$ cat config.mk
export PLATFORM = ihp-sg13g2
export DESIGN_NAME = pio_tx_inject
export DESIGN_NICKNAME = d
export VERILOG_FILES = /design/src/rtl/pio_tx_inject.sv
export SDC_FILE = /design/constraint.sdc
export NUM_CORES = 1
export LEC_CHECK = 0
export BUFFER_PORTS_ARGS = -buffer_cell sg13g2_buf_2
export CAP_MARGIN = 20
export CELL_PAD_IN_SITES_DETAIL_PLACEMENT = 2
export CELL_PAD_IN_SITES_GLOBAL_PLACEMENT = 2
export CORE_MARGIN = 35
export CORE_UTILIZATION = 30
export CTS_CLUSTER_DIAMETER = 40
export DETAILED_ROUTE_END_ITERATION = 7
export PLACE_DENSITY = 0.79
export SLEW_MARGIN = 20
export SYNTH_ARGS = -nofsm -noshare
export SYNTH_HDL_FRONTEND = slang
export SYNTH_SLANG_ARGS = --single-unit
$ cat constraint.sdc
create_clock -name clk -period 3.22 [get_ports clk]
set_clock_uncertainty 0.05 [all_clocks]
set_input_delay 0.322 -clock clk [delete_from_list [all_inputs] [get_ports clk]]
set_output_delay 0.322 -clock clk [all_outputs]
set_load 0.005 [all_outputs]
$ cat src/rtl/pio_tx_inject.sv
// Replays framed TLPs from the 72-bit {tkeep,tdata} tunnel FIFO onto the PCIe AXIS TX port.
// Optional `PIO_TX_INJECT_STATS_EN adds tx_pkt_count / drop_pkt_count outputs.
module pio_tx_inject #(
  parameter int MAX_PAYLOAD_DW = 1024
) (
  input  logic        clk,
  input  logic        sys_rst,
  output logic [63:0] s_axis_tx_tdata,
  output logic [7:0]  s_axis_tx_tkeep,
  output logic        s_axis_tx_tlast,
  output logic        s_axis_tx_tvalid,
  input  logic        s_axis_tx_tready,
  output logic [3:0]  s_axis_tx_tuser,
`ifdef PIO_TX_INJECT_STATS_EN
  output logic [31:0] tx_pkt_count,
  output logic [31:0] drop_pkt_count,
`endif
  input  logic [71:0] dout,
  input  logic        empty,
  output logic        rd_en
);

  typedef enum logic [1:0] {IDLE, DATA, DROP} state_e;

  localparam logic [31:0] MAX_PAY = MAX_PAYLOAD_DW;

  state_e      state_q, state_d;
  logic [10:0] rem_q, rem_d;
  logic [63:0] tdata_q;
  logic [7:0]  tkeep_q;
  logic        tlast_q, tvalid_q;
  logic        load, last_d, rd_raw;

  logic        gap, free;
  logic [1:0]  fmt;
  logic [10:0] len_dw, pay_dw, beats;
  logic [11:0] dw_sum;
  logic        oversize;

  assign gap  = (dout[71:64] == 8'h00);
  assign free = !tvalid_q || s_axis_tx_tready;

  // Header decode on the FIFO head; only meaningful in IDLE on a non-gap word.
  always_comb begin
    fmt      = dout[30:29];
    len_dw   = (dout[9:0] == 10'd0) ? 11'd1024 : {1'b0, dout[9:0]};
    pay_dw   = fmt[1] ? len_dw : 11'd0;
    dw_sum   = (fmt[0] ? 12'd4 : 12'd3) + {1'b0, pay_dw} + 12'd1;
    beats    = dw_sum[11:1];
    oversize = 32'(pay_dw) > MAX_PAY;
  end

  always_comb begin
    state_d = state_q;
    rem_d   = rem_q;
    rd_raw  = 1'b0;
    load    = 1'b0;
    last_d  = 1'b0;
    unique case (state_q)
      IDLE: if (!empty) begin
        if (gap) begin
          rd_raw = 1'b1;
        end else if (oversize) begin
          rd_raw  = 1'b1;
          rem_d   = beats - 11'd1;
          state_d = DROP;
        end else if (free) begin
          rd_raw  = 1'b1;
          load    = 1'b1;
          rem_d   = beats - 11'd1;
          state_d = DATA;
        end
      end
      DATA: if (!empty) begin
        if (gap) begin
          rd_raw = 1'b1;
        end else if (free) begin
          rd_raw = 1'b1;
          load   = 1'b1;
          rem_d  = rem_q - 11'd1;
          if (rem_q == 11'd1) begin
            last_d  = 1'b1;
            state_d = IDLE;
          end
        end
      end
      DROP: if (!empty) begin
        // Drain ignores tready so an oversize TLP never stalls the tunnel.
        rd_raw = 1'b1;
        if (!gap) begin
          rem_d = rem_q - 11'd1;
          if (rem_q == 11'd1) state_d = IDLE;
        end
      end
      default: state_d = IDLE;
    endcase
  end

  assign rd_en = rd_raw && !sys_rst;

  always_ff @(posedge clk or posedge sys_rst) begin
    if (sys_rst) begin
      state_q  <= IDLE;
      rem_q    <= '0;
      tdata_q  <= '0;
      tkeep_q  <= '0;
      tlast_q  <= 1'b0;
      tvalid_q <= 1'b0;
    end else begin
      state_q <= state_d;
      rem_q   <= rem_d;
      if (load) begin
        tdata_q  <= dout[63:0];
        tkeep_q  <= dout[71:64];
        tlast_q  <= last_d;
        tvalid_q <= 1'b1;
      end else if (s_axis_tx_tready) begin
        tvalid_q <= 1'b0;
      end
    end
  end

  assign s_axis_tx_tdata  = tdata_q;
  assign s_axis_tx_tkeep  = tkeep_q;
  assign s_axis_tx_tlast  = tlast_q;
  assign s_axis_tx_tvalid = tvalid_q;
  assign s_axis_tx_tuser  = 4'b0000;

`ifdef PIO_TX_INJECT_STATS_EN
  logic [31:0] tx_cnt_q, drop_cnt_q;

  always_ff @(posedge clk or posedge sys_rst) begin
    if (sys_rst) begin
      tx_cnt_q   <= '0;
      drop_cnt_q <= '0;
    end else begin
      if (tvalid_q && s_axis_tx_tready && tlast_q) tx_cnt_q <= tx_cnt_q + 32'd1;
      if (state_q != DROP && state_d == DROP)      drop_cnt_q <= drop_cnt_q + 32'd1;
    end
  end

  assign tx_pkt_count   = tx_cnt_q;
  assign drop_pkt_count = drop_cnt_q;
`endif

endmodule

==> Yosys cells after proc, flatten, opt, wreduce, memory -nomap -nowiden <==
Index checks and enable logic that the tools add are counted.
Widths: inputs -> output; s select.
{ "word_totals": {"reg_bits": 87, "input_bits": 76, "output_inout_bits": 79, "elab_cells": 78} }
{ "classes": {"n_addsub": 4, "order_cmp": 1, "eq_ne": 11, "n_mux": 45, "reduce_logical": 11} }
{ "op_table": {"columns": ["op", "count"], "rows": [
  ["$mux 11", 11],
  ["$pmux 11 s3", 1],
  ["$sub 11x1->11 const B", 2],
  ["$mux 2", 10],
  ["$mux 1", 19],
  ["$ne 2x2->1 const B", 7],
  ["$add 12x1->12 const B", 1],
  ["$add 3x11->12", 1],
  ["$eq 11x1->1 const B", 1],
  ["$gt 11x11->1 const B", 1],
  ["$logic_not 10->1", 1],
  ["$reduce_and 9->1", 1],
  ["$logic_not 8->1", 1],
  ["$reduce_and 8->1", 1],
  ["$pmux 2 s3", 1],
  ["$mux 3", 1],
  ["$ne 3x3->1 const B", 1],
  ["$pmux 1 s3", 1],
  ["$reduce_bool 3->1", 1],
  ["$eq 2x1->1 const B", 1],
  ["$eq 2x2->1 const B", 1],
  ["$logic_not 1->1", 2],
  ["$logic_not 2->1", 1],
  ["$pmux 1 s2", 1],
  ["3 further kinds", 3]
]} }

==> Logic depth before layout (Yosys ltp) <==
Gate-level depths: netlist (run 1).
{ "depth": {"depth_word": 11, "depth_mapped": 7, "ltp_nobuf": 5} }

==> Worst setup path before layout (run 1) <==
No wires, ideal clock.
{ "synth_path": {"kind": "input to register", "startpoint": "in dout[6]", "endpoint": "reg rem_q[8]", "setup_ns": 0.121, "t_arrival_ns": 0.998, "setup_slack_ns": 2.051, "stages": 5, "path_buffers": 0, "path_cell_list": "and4_1 -> nand2_2 -> or4_1 -> a221oi_1 -> nand3b_1"} }
{ "synth_via": {"elab_chain_cells": 11, "word_cells_on_any_way": 14, "classes_between": "add/sub: 3; order compare: 1; eq/ne: 1; mux: 7; reduce/logical: 2"} }
{ "synth_rtl": {"columns": ["item", "line_no", "source"], "rows": [
  ["start: declaration", "18", "input logic [71:0] dout,"],
  ["$logic_not 10->1", "46", "len_dw = (dout[9:0] == 10'd0) ? 11'd1024 : {1'b0, dout[9:0]};"],
  ["$mux 11 *", "46", null],
  ["$mux 11 *", "47", "pay_dw = fmt[1] ? len_dw : 11'd0;"],
  ["$add 3x11->12", "48", "dw_sum = (fmt[0] ? 12'd4 : 12'd3) + {1'b0, pay_dw} + 12'd1;"],
  ["$add 12x1->12", "48", null],
  ["$sub 11x1->11", "65, 70", null],
  ["$mux 11", "67", "end else if (free) begin"],
  ["$mux 11", "63", "end else if (oversize) begin"],
  ["$mux 11", "61", "if (gap) begin"],
  ["$mux 11", "60", "IDLE: if (!empty) begin"],
  ["$pmux 11 s3", "59", "unique case (state_q)"],
  ["end signal: assignment", "111", "rem_q <= rem_d;"],
  ["end: declaration", "28", "logic [10:0] rem_q, rem_d;"]
]} }
Mark *: on every way between the ends. The rest lies on a longest branch, timed or not. The select of a mux whose other input is x is not followed.
A chain may end at the register's enable or synchronous reset.

==> Worst setup path in the final report (run 1) <==
{ "layout_path": {"startpoint": "reg tvalid_q, in the netlist s_axis_tx_tvalid", "endpoint": "reg tdata_q[21], in the netlist s_axis_tx_tdata[21]"} }
{ "layout_via": {"elab_chain_cells": 7, "word_cells_on_any_way": 9, "classes_between": "mux: 7; reduce/logical: 2"} }
{ "layout_rtl": {"columns": ["item", "line_no", "source"], "rows": [
  ["start: declaration", "31", "logic tlast_q, tvalid_q;"],
  ["start signal: assignment", "108", "tvalid_q <= 1'b0;"],
  ["start signal: assignment", "116", "tvalid_q <= 1'b1;"],
  ["start signal: assignment", "118", "tvalid_q <= 1'b0;"],
  ["$logic_not 1->1 *", "41", "assign free = !tvalid_q || s_axis_tx_tready;"],
  ["$logic_or 1x1->1 *", "41", null],
  ["$mux 1 *", "67, 77", null],
  ["$mux 1", "63", null],
  ["$mux 1", "61", null],
  ["$mux 1", "60", null],
  ["$pmux 1 s2 *", "59", null],
  ["end signal: assignment", "113", "tdata_q <= dout[63:0];"],
  ["end: declaration", "29", "logic [63:0] tdata_q;"]
]} }
Mark *: on every way between the ends. The rest lies on a longest branch, timed or not.

==> results.cfg, run 1 <==
[outcome]
outcome = complete, but fails checks
violations = max-fanout violations

[floorplan]
n_tap_cell = 0
io_pins = 155
fp.dieH_um = 224
fp-row-count = 39
core_um2 = 22600
die_x_um = 224
start_util = 0.313
design.die.area_um2 = 50000

[critical_path]
slowest_delay_ns = 0.26
crit_required_ns = 3.35
cpMaxStageDelayCell = buf_1
criticalPathCategory = reg2reg
crit_path_end_kind = flop
cp-start-kind = flop
crit_path_max_fanout = 8
arrival_ns = 1.84
worstPathCellList = a221oi_1 -> buf_1 -> buf_1 -> buf_1 -> buf_1 -> mux2_1
crit_top_cell = buf_1

[global_routing]
antenna_found_initial = 0
grt_usage = 0.0544
grt_pass1_wl_um = 29400
grt_start_max_net_pins = 17
grt_overflow = 0
grt_pass1_vias = 3383

[cts]
cts_resized = 0
clk_path_buf_depth = 2
clk_pin_slew_ns = 0.03
clock-sinks = 86
htreeDepth = 4
cts_tree = done
clk_latency_ns = 0.30
root_buffer = buf_8
holdBufCountCts = 0
cts_setup_buffers = 0
cts_made_buffers = 17

[job]
maxCapViolCount = 0

[drt]
drt_first_iter_violations = 87
dr.pass1.iters = 4
route.detailed.wl_per_inst_um = 41.9
vias = 3002
final_antenna_net_count = 0
drc = 0
vias_per_cell = 6.04
wl_um = 20800

[finish]
drive_gt1_frac = 0.346
fill_cells = 1447
seqCellArea_um2 = 4210
finalInstanceArea_um2 = 9230
multi_input_area_um2 = 2540
n_antenna_cell = 0
fin_nets = 565
area_growth_pct = 30.4

[sta]
slew_headroom = 0.871
fin_setup_tns_ns = 0
finalHoldViolCount = 0
drv_fanout = 1
period_share = 0.530
fin_crit_ns = 1.71
maxSlewViolCount = 0
setup_viol = 0
fmax_mhz = 586
rsz0062_at_grt = false
worst_pin_slew_ns = 0.324

[yosys]
synth_cells = 306
synth_flop_cell = dfrbpq_1
syn_area_per_cell_um2 = 23.1
synth_most_common_cell = dfrbpq_1
synth_commonest_cells = dfrbpq_1, mux2_1, o21ai_1
yosysWarnings = 1
seq_area_frac_synth = 0.595
syn_area_um2 = 7080
synth_area_leader_cell = dfrbpq_1
yosys.area.top_type_share = 0.595
synth_cell_types = 33
synth_area_leaders = dfrbpq_1, mux2_1, o21ai_1, a221oi_1, buf_8
postSynthRegisterBits = 86

[placement]
placed_cell_area_um2 = 8430
dpl.hpwl_um = 17200
io_buffers = 150
gp_congestion = 0.564

[power]
power_density_nw_per_um2 = 339
peakVddDrop_mv = 7.81
p_leak_uw = 0.895

[worst_hold_path]
hold_class = in2reg
[power by group]
part / total [uW] / internal, uW / switching [uW]
logic: 362 / 198 / 164
clock network: 1100 / 753 / 346
registers: 1670 / 1610 / 62.6
total: 3130 / 2560 / 572
[layer usage]
| metal | share of wire | wire (um) | global-route usage |
|---|---|---|---|
| Metal5 | 0 | 0 | 0 |
| Metal2 | 0.57 | 11900 | 0.139 |
| Metal4 | 0.0021 | 43 | 0 |
| Metal3 | 0.43 | 8920 | 0.0843 |
[cells in the final DEF (no fill, tap or decap), types with 2 or more instances in the layout]
master	synthesis	routed
nand3b_1	3	3
tielo	1	4
a21oi_1	11	11
a21o_1	4	4
nor4_2	2	2
nor2_1	6	6
a221oi_1	9	9
buf_1	7	29
xnor2_1	8	8
mux2_1	71	71
and3_1	4	4
nand4_1	4	4
buf_2	2	150
nand2_1	12	12
and2_1	6	6
nor3_1	3	3
o21ai_1	15	15
nor2b_1	2	2
nand3_1	5	5
nand2b_1	3	3
and4_1	3	3
buf_16	0	16
a22oi_1	3	3
dfrbpq_1	86	86
or4_1	3	3
inv_1	14	24
nor4_1	5	5
[through the flow]
step | total power (uW) | hold WS [ns] | utilization | instances | setup slack [ns]
5_1_grt | 3240 | 0.0948 | 0.408 | 497 | 1.37
3_5_place_dp | 2050 | 0.238 | 0.372 | 470 | 1.23
6_report | 3130 | 0.157 | 0.408 | 497 | 1.51
2_1_floorplan | 1840 | 0.218 | - | 309 | 1.15
4_1_cts | 3170 | 0.135 | 0.408 | 497 | 1.48
3_3_place_gp | 2030 | 0.229 | 0.372 | 470 | 1.32
[critical path, delay by kind of cell, from the launching register on]
family / cells / cell delay, ns
multiplexers: 1 / 0.22
buffers and inverters: 4 / 0.92
flip-flops: 1 / 0.19
AO/OA/AOI/OAI: 1 / 0.21
[sequential cells by signal, indices dropped and copies added, names as in the netlist]
register and cells:
s_axis_tx_tdata 64, s_axis_tx_tvalid 1, rem_q 11, s_axis_tx_tlast 1
state_q 1, s_axis_tx_tkeep 8
[layout make-up]
class,count,share of cell area
clock buffer,17,0.0812
tie,4,0.00314
sequential,86,0.456
clock inverter,10,0.00590
inverter,14,0.00825
timing repair buffer,179,0.170
multi-input combinational,187,0.275
[cell families (layout without fill, tap and decap cells)]
logic type | Yosys count | count (layout) | share of synthesized area
muxes | 71 | 71 | 0.182
DFF | 86 | 86 | 0.595
AOI/OAI and AO/OA | 42 | 42 | 0.0635
buffers and inverters | 32 | 220 | 0.0454
other | 1 | 4 | 0.00102
xor gates and xnor gates | 9 | 9 | 0.0184
and+or+nand+nor | 65 | 65 | 0.0948
[path summary, 6_finish.rpt]
check	start	to	slack (ns)	depth (start not counted)
max	s_axis_tx_tvalid	s_axis_tx_tdata[21]	1.51	6
max in group asynchronous	sys_rst	s_axis_tx_tkeep[3]	1.99	5
min	dout[14]	s_axis_tx_tdata[14]	0.16	2
max reg2reg	s_axis_tx_tvalid	s_axis_tx_tdata[21]	1.51	6
min in group asynchronous	sys_rst	s_axis_tx_tdata[2]	0.35	2
min reg2reg	s_axis_tx_tdata[30]	s_axis_tx_tdata[30]	0.24	2
No activity file was read; power rests on OpenSTA's default activity.
==> run 2: changes to the inputs <==
- clock period: 3.22 -> 1.68 ns (I/O delays scaled with it)
==> run 2 against run 1 <==
Net effect:
- the run still ends with max-fanout violations unresolved
- first-iteration DRC count is 53% higher
- register-to-register slack worse by 1.2 ns
- hold slack worse by 0.14 ns
- critical path depth is 2 higher
- combinational power is 110% higher
- non-clock buffer count is 47 higher
- total power is 95% higher
- global-route usage is 0.26 points higher
==> results.cfg, run 2 (synthesis results as in run 1) <==
[critical_path]
cp.depth = 8
critPathLaunch = dout[71]
cpMaxStageDelayCell = dlygate4sd3_1
crit_top_cell = buf_2
crit_required_ns = 1.80
reg2regPathDepth = 5
cp_top_family = buffers and inverters
crit_end = s_axis_tx_tdata[5]
r2r_start = s_axis_tx_tvalid
crit_path_max_fanout = 8
worst-path-buf-inv = 5
arrival_ns = 1.66
crit_path_end_kind = flop
reg2reg_setup_slack_ns = 0.33
r2r_end = s_axis_tx_tdata[5]
worstPathCellList = dlygate4sd3_1 -> buf_2 -> nor4_2 -> a221oi_1 -> buf_2 -> buf_2 -> buf_1 -> mux2_1
criticalPathCategory = in2reg
cp-start-kind = input pin
slowest_delay_ns = 0.36

[power]
p_clk_frac = 0.348
p_seq_frac = 0.526
power_frac_comb = 0.126
peakVddDrop_mv = 25.2
p_leak_uw = 0.867
p_int_uw = 4960
swShare = 0.187
power_density_nw_per_um2 = 612
p_sw_uw = 1140

[floorplan]
io_pins = 155
design.die.area_um2 = 50000
start_util = 0.313
fp-row-count = 39
core_um2 = 22600
fp.dieH_um = 224
n_tap_cell = 0
die_x_um = 224

[finish]
final_cell_mix = buf_2, dfrbpq_1, mux2_1
final_util = 0.440
largest_register_ff_count = 64
fin_cells = 544
fin_nets = 612
multi_input_area_um2 = 2540
area_growth_pct = 40.7
drive_gt1_frac = 0.333
fill_cells = 1403
final_common_cell = buf_2
n_antenna_cell = 0
seqCellArea_um2 = 4210

[outcome]
outcome = complete, but fails checks
violations = max-fanout violations

[cts]
clk_pin_slew_ns = 0.03
clock-sinks = 86
clk_latency_ns = 0.31
clk_path_buf_depth = 2
cts_resized = 0
htreeDepth = 4
cts_tree = done
root_buffer = buf_8
cts_made_buffers = 17

[drt]
route.detailed.wl_per_inst_um = 41.5
dr.pass1.iters = 4
vias = 3260
final_antenna_net_count = 0
drt_first_iter_violations = 133
vias_per_cell = 5.99
drc = 0
wl_um = 22600

[sta]
drv_fanout = 1
finalHoldViolCount = 0
fin_crit_ns = 1.53
period_share = 0.913
maxSlewViolCount = 0
slew_headroom = 0.873
setup_viol = 0
worst_pin_slew_ns = 0.319
rsz0062_at_grt = false
fmax_mhz = 652
fin_setup_tns_ns = 0

[global_routing]
gr-max-usage-layer = Metal2
grt_pass1_wl_um = 31200
grt_start_max_net_pins = 17
metal4_usage = 0
grt_util_metal3 = 0.0881
metal2_usage = 0.146
grt_overflow = 0
antenna_found_initial = 0
grt_pass1_vias = 3637
grt_usage = 0.0570

[placement]
dp.cells = 476
gp_congestion = 0.567
dpl.hpwl_um = 17100
io_buffers = 150

[job]
maxCapViolCount = 0

[worst_hold_path]
hold_class = in2reg
[run 2: worst min-delay path by stage]
stage          slack [ns]                start             endpoint  cells after the start
2_1_floorplan        0.20                empty     s_axis_tx_tvalid                      1
3_3_place_gp         0.23  s_axis_tx_tdata[30]  s_axis_tx_tdata[30]                      2
3_5_place_dp         0.24   s_axis_tx_tdata[9]   s_axis_tx_tdata[9]                      2
4_1_cts            0.0002             dout[20]  s_axis_tx_tdata[20]                      2
5_1_grt             0.004             dout[62]  s_axis_tx_tdata[62]                      2
6_report             0.02             dout[57]  s_axis_tx_tdata[57]                      2
[run 2: per-stage QoR]
| stage | instance area, um2 | setup slack [ns] | hold WS, ns | total power [uW] |
|---|---|---|---|---|
| 2_1_floorplan | 7110 | 0.504 | 0.199 | 3520 |
| 3_3_place_gp | 8490 | 0.301 | 0.230 | 3900 |
| 3_5_place_dp | 8490 | 0.191 | 0.238 | 3930 |
| 4_1_cts | 9750 | 0.212 | 0.000176 | 6120 |
| 5_1_grt | 9960 | 0.0316 | 0.00366 | 6310 |
| 6_report | 9960 | 0.146 | 0.0157 | 6100 |
[run 2: worst reg2reg max path, stage delays in order (launching register included)]
cell and delay, ns:
dfrbpq_1 0.19, a221oi_1 0.19, buf_2 0.18, buf_2 0.16, buf_1 0.24, mux2_1 0.22
[run 2: routing by layer]
layer   part of all wire  wire length (um)
Metal5                 0                 0
Metal4            0.0025                57
Metal3              0.41              9360
Metal2              0.58             13100
[run 2: layout make-up]
class / instances / area share
sequential: 86 / 0.423
multi-input combinational: 187 / 0.255
timing repair buffer: 226 / 0.231
clock buffer: 17 / 0.0752
inverter: 14 / 0.00783
clock inverter: 10 / 0.00546
tie: 4 / 0.00291
[run 2: power groups by stage]
| stage | clock network (uW) | logic (uW) | registers [uW] |
|---|---|---|---|
| after floorplan | 0 | 331 | 3190 |
| after detailed placement | 0 | 711 | 3220 |
| after CTS | 2160 | 760 | 3200 |
| after global placement | 0 | 692 | 3200 |
| final | 2120 | 771 | 3210 |
| after global routing | 2230 | 849 | 3230 |
[run 2: what timing repair did]
action | CTS | global route
setup endpoints to repair | 0 | 0
hold endpoints to repair | 28 | 13
setup buffers | 0 | 0
hold buffers | 28 | 13
==> run 3: changes to the inputs <==
- MAX_ROUTING_LAYER: unset -> Metal4
==> run 3 against run 2 <==
Net effect:
- the run still ends with max-fanout violations unresolved
- register-to-register slack is essentially flat
- core utilization is the same
- clock-buffer cell count is the same
- first-iteration DRC count shrank 18%
- critical path depth is the same
- non-clock buffer count is the same
- global-route usage grew 2.2 points
- hold slack is essentially flat
- worst setup slack gained 0.0048 ns
- highest routed layer unchanged
==> results.cfg, run 3 (synthesis results as in run 1) <==
[floorplan]
design.die.area_um2 = 50000
fp.dieH_um = 224
start_util = 0.313
die_x_um = 224
n_tap_cell = 0
fp-row-count = 39
io_pins = 155
core_um2 = 22600

[critical_path]
crit_required_ns = 1.80
cp-start-kind = input pin
slowest_delay_ns = 0.37
worstPathCellList = dlygate4sd3_1 -> buf_2 -> nor4_2 -> a221oi_1 -> buf_2 -> buf_2 -> buf_1 -> mux2_1
cpMaxStageDelayCell = dlygate4sd3_1
crit_path_max_fanout = 8
crit_top_cell = buf_2
crit_path_end_kind = flop
arrival_ns = 1.65
criticalPathCategory = in2reg

[job]
maxCapViolCount = 0

[power]
power_density_nw_per_um2 = 612
peakVddDrop_mv = 25.2
p_leak_uw = 0.867

[cts]
clk_latency_ns = 0.31
clk_pin_slew_ns = 0.03
holdBufCountCts = 28
htreeDepth = 4
clk_path_buf_depth = 2
cts_tree = done
cts_made_buffers = 17
root_buffer = buf_8
clock-sinks = 86
cts_resized = 0
cts_setup_buffers = 0

[sta]
fmax_mhz = 654
slew_headroom = 0.873
maxSlewViolCount = 0
rsz0062_at_grt = false
period_share = 0.910
setup_viol = 0
fin_setup_tns_ns = 0
fin_crit_ns = 1.53
drv_fanout = 1
finalHoldViolCount = 0
worst_pin_slew_ns = 0.318

[drt]
drc = 0
wl_metal2_um = 13100
wl_um = 22600
vias = 3242
drt_first_iter_violations = 109
wl_metal4_um = 76
route.detailed.wl_per_inst_um = 41.5
vias_per_cell = 5.96
dr_wl_metal3_um = 9360
final_antenna_net_count = 0
dr.pass1.iters = 4

[worst_hold_path]
hold_class = in2reg

[finish]
finalInstanceArea_um2 = 9960
largest_register_ff_count = 64
final_cell_mix = buf_2, dfrbpq_1, mux2_1
area_growth_pct = 40.7
fill_cells = 1403
drive_gt1_frac = 0.333
final_util = 0.440
final_common_cell = buf_2
n_antenna_cell = 0
fin_nets = 612

[global_routing]
grt_usage = 0.0786
grt_pass1_vias = 3653
grt_pass1_wl_um = 31300
antenna_found_initial = 0
grt_start_max_net_pins = 17
grt_overflow = 0

[placement]
gp_congestion = 0.710
io_buffers = 150
placed_cell_area_um2 = 8490
dpl.hpwl_um = 17100

[outcome]
outcome = complete, but fails checks
violations = max-fanout violations
[run 3: cell counts in the layout (fill, tap and decap cells not counted)]
No cell type changed its count.
[run 3: report_power, final]
group / internal, uW / switching [uW]
Sequential: 3080 / 128
Clock: 1440 / 675
Combinational: 436 / 337
[run 3: worst max-delay path, delay by kind of cell]
kind | cells | cell delay, ns
buffers and inverters | 5 | 1.03
multiplexers | 1 | 0.22
AO/OA/AOI/OAI | 1 | 0.19
AND/OR/NAND/NOR | 1 | 0.05
[run 3: layer usage]
metal,share of wire,track usage
Metal3,0.41,0.0881
Metal2,0.58,0.144
Metal5,0,-
Metal4,0.0034,0.00152
[run 3: stage by stage]
step                      std cells  setup slack (ns)  total power [uW]  hold WS, ns
after CTS                       531             0.212              6120     0.000176
after global routing            544            0.0302              6310      0.00523
final                           544             0.151              6100       0.0153
after detailed placement        476             0.191              3930        0.238
after floorplan                 309             0.504              3520        0.199
after global placement          476             0.301              3900        0.230
[run 3: path summary, 6_finish.rpt]
| check | start | slack, ns | cells past startpoint | end |
|---|---|---|---|---|
| setup / recovery | dout[71] | 0.15 | 8 | s_axis_tx_tdata[5] |
| hold / removal | dout[57] | 0.02 | 2 | s_axis_tx_tdata[57] |
| setup reg to reg | s_axis_tx_tvalid | 0.34 | 5 | s_axis_tx_tdata[5] |
| hold reg to reg | s_axis_tx_tdata[9] | 0.25 | 2 | s_axis_tx_tdata[9] |
| max in group asynchronous | sys_rst | 0.91 | 4 | s_axis_tx_tdata[4] |
| min in group asynchronous | sys_rst | 0.11 | 2 | s_axis_tx_tdata[47] |
[run 3: area by class of cell]
| type | instances | area (um2) | area share |
|---|---|---|---|
| clock inverters | 10 | 54.4 | 0.00546 |
| tie cells | 4 | 29.0 | 0.00291 |
| flip-flops and latches | 86 | 4210 | 0.423 |
| repair buffers | 226 | 2300 | 0.231 |
| inverters | 14 | 78.0 | 0.00783 |
| multi-input cells | 187 | 2540 | 0.255 |
| clock buffers | 17 | 749 | 0.0752 |
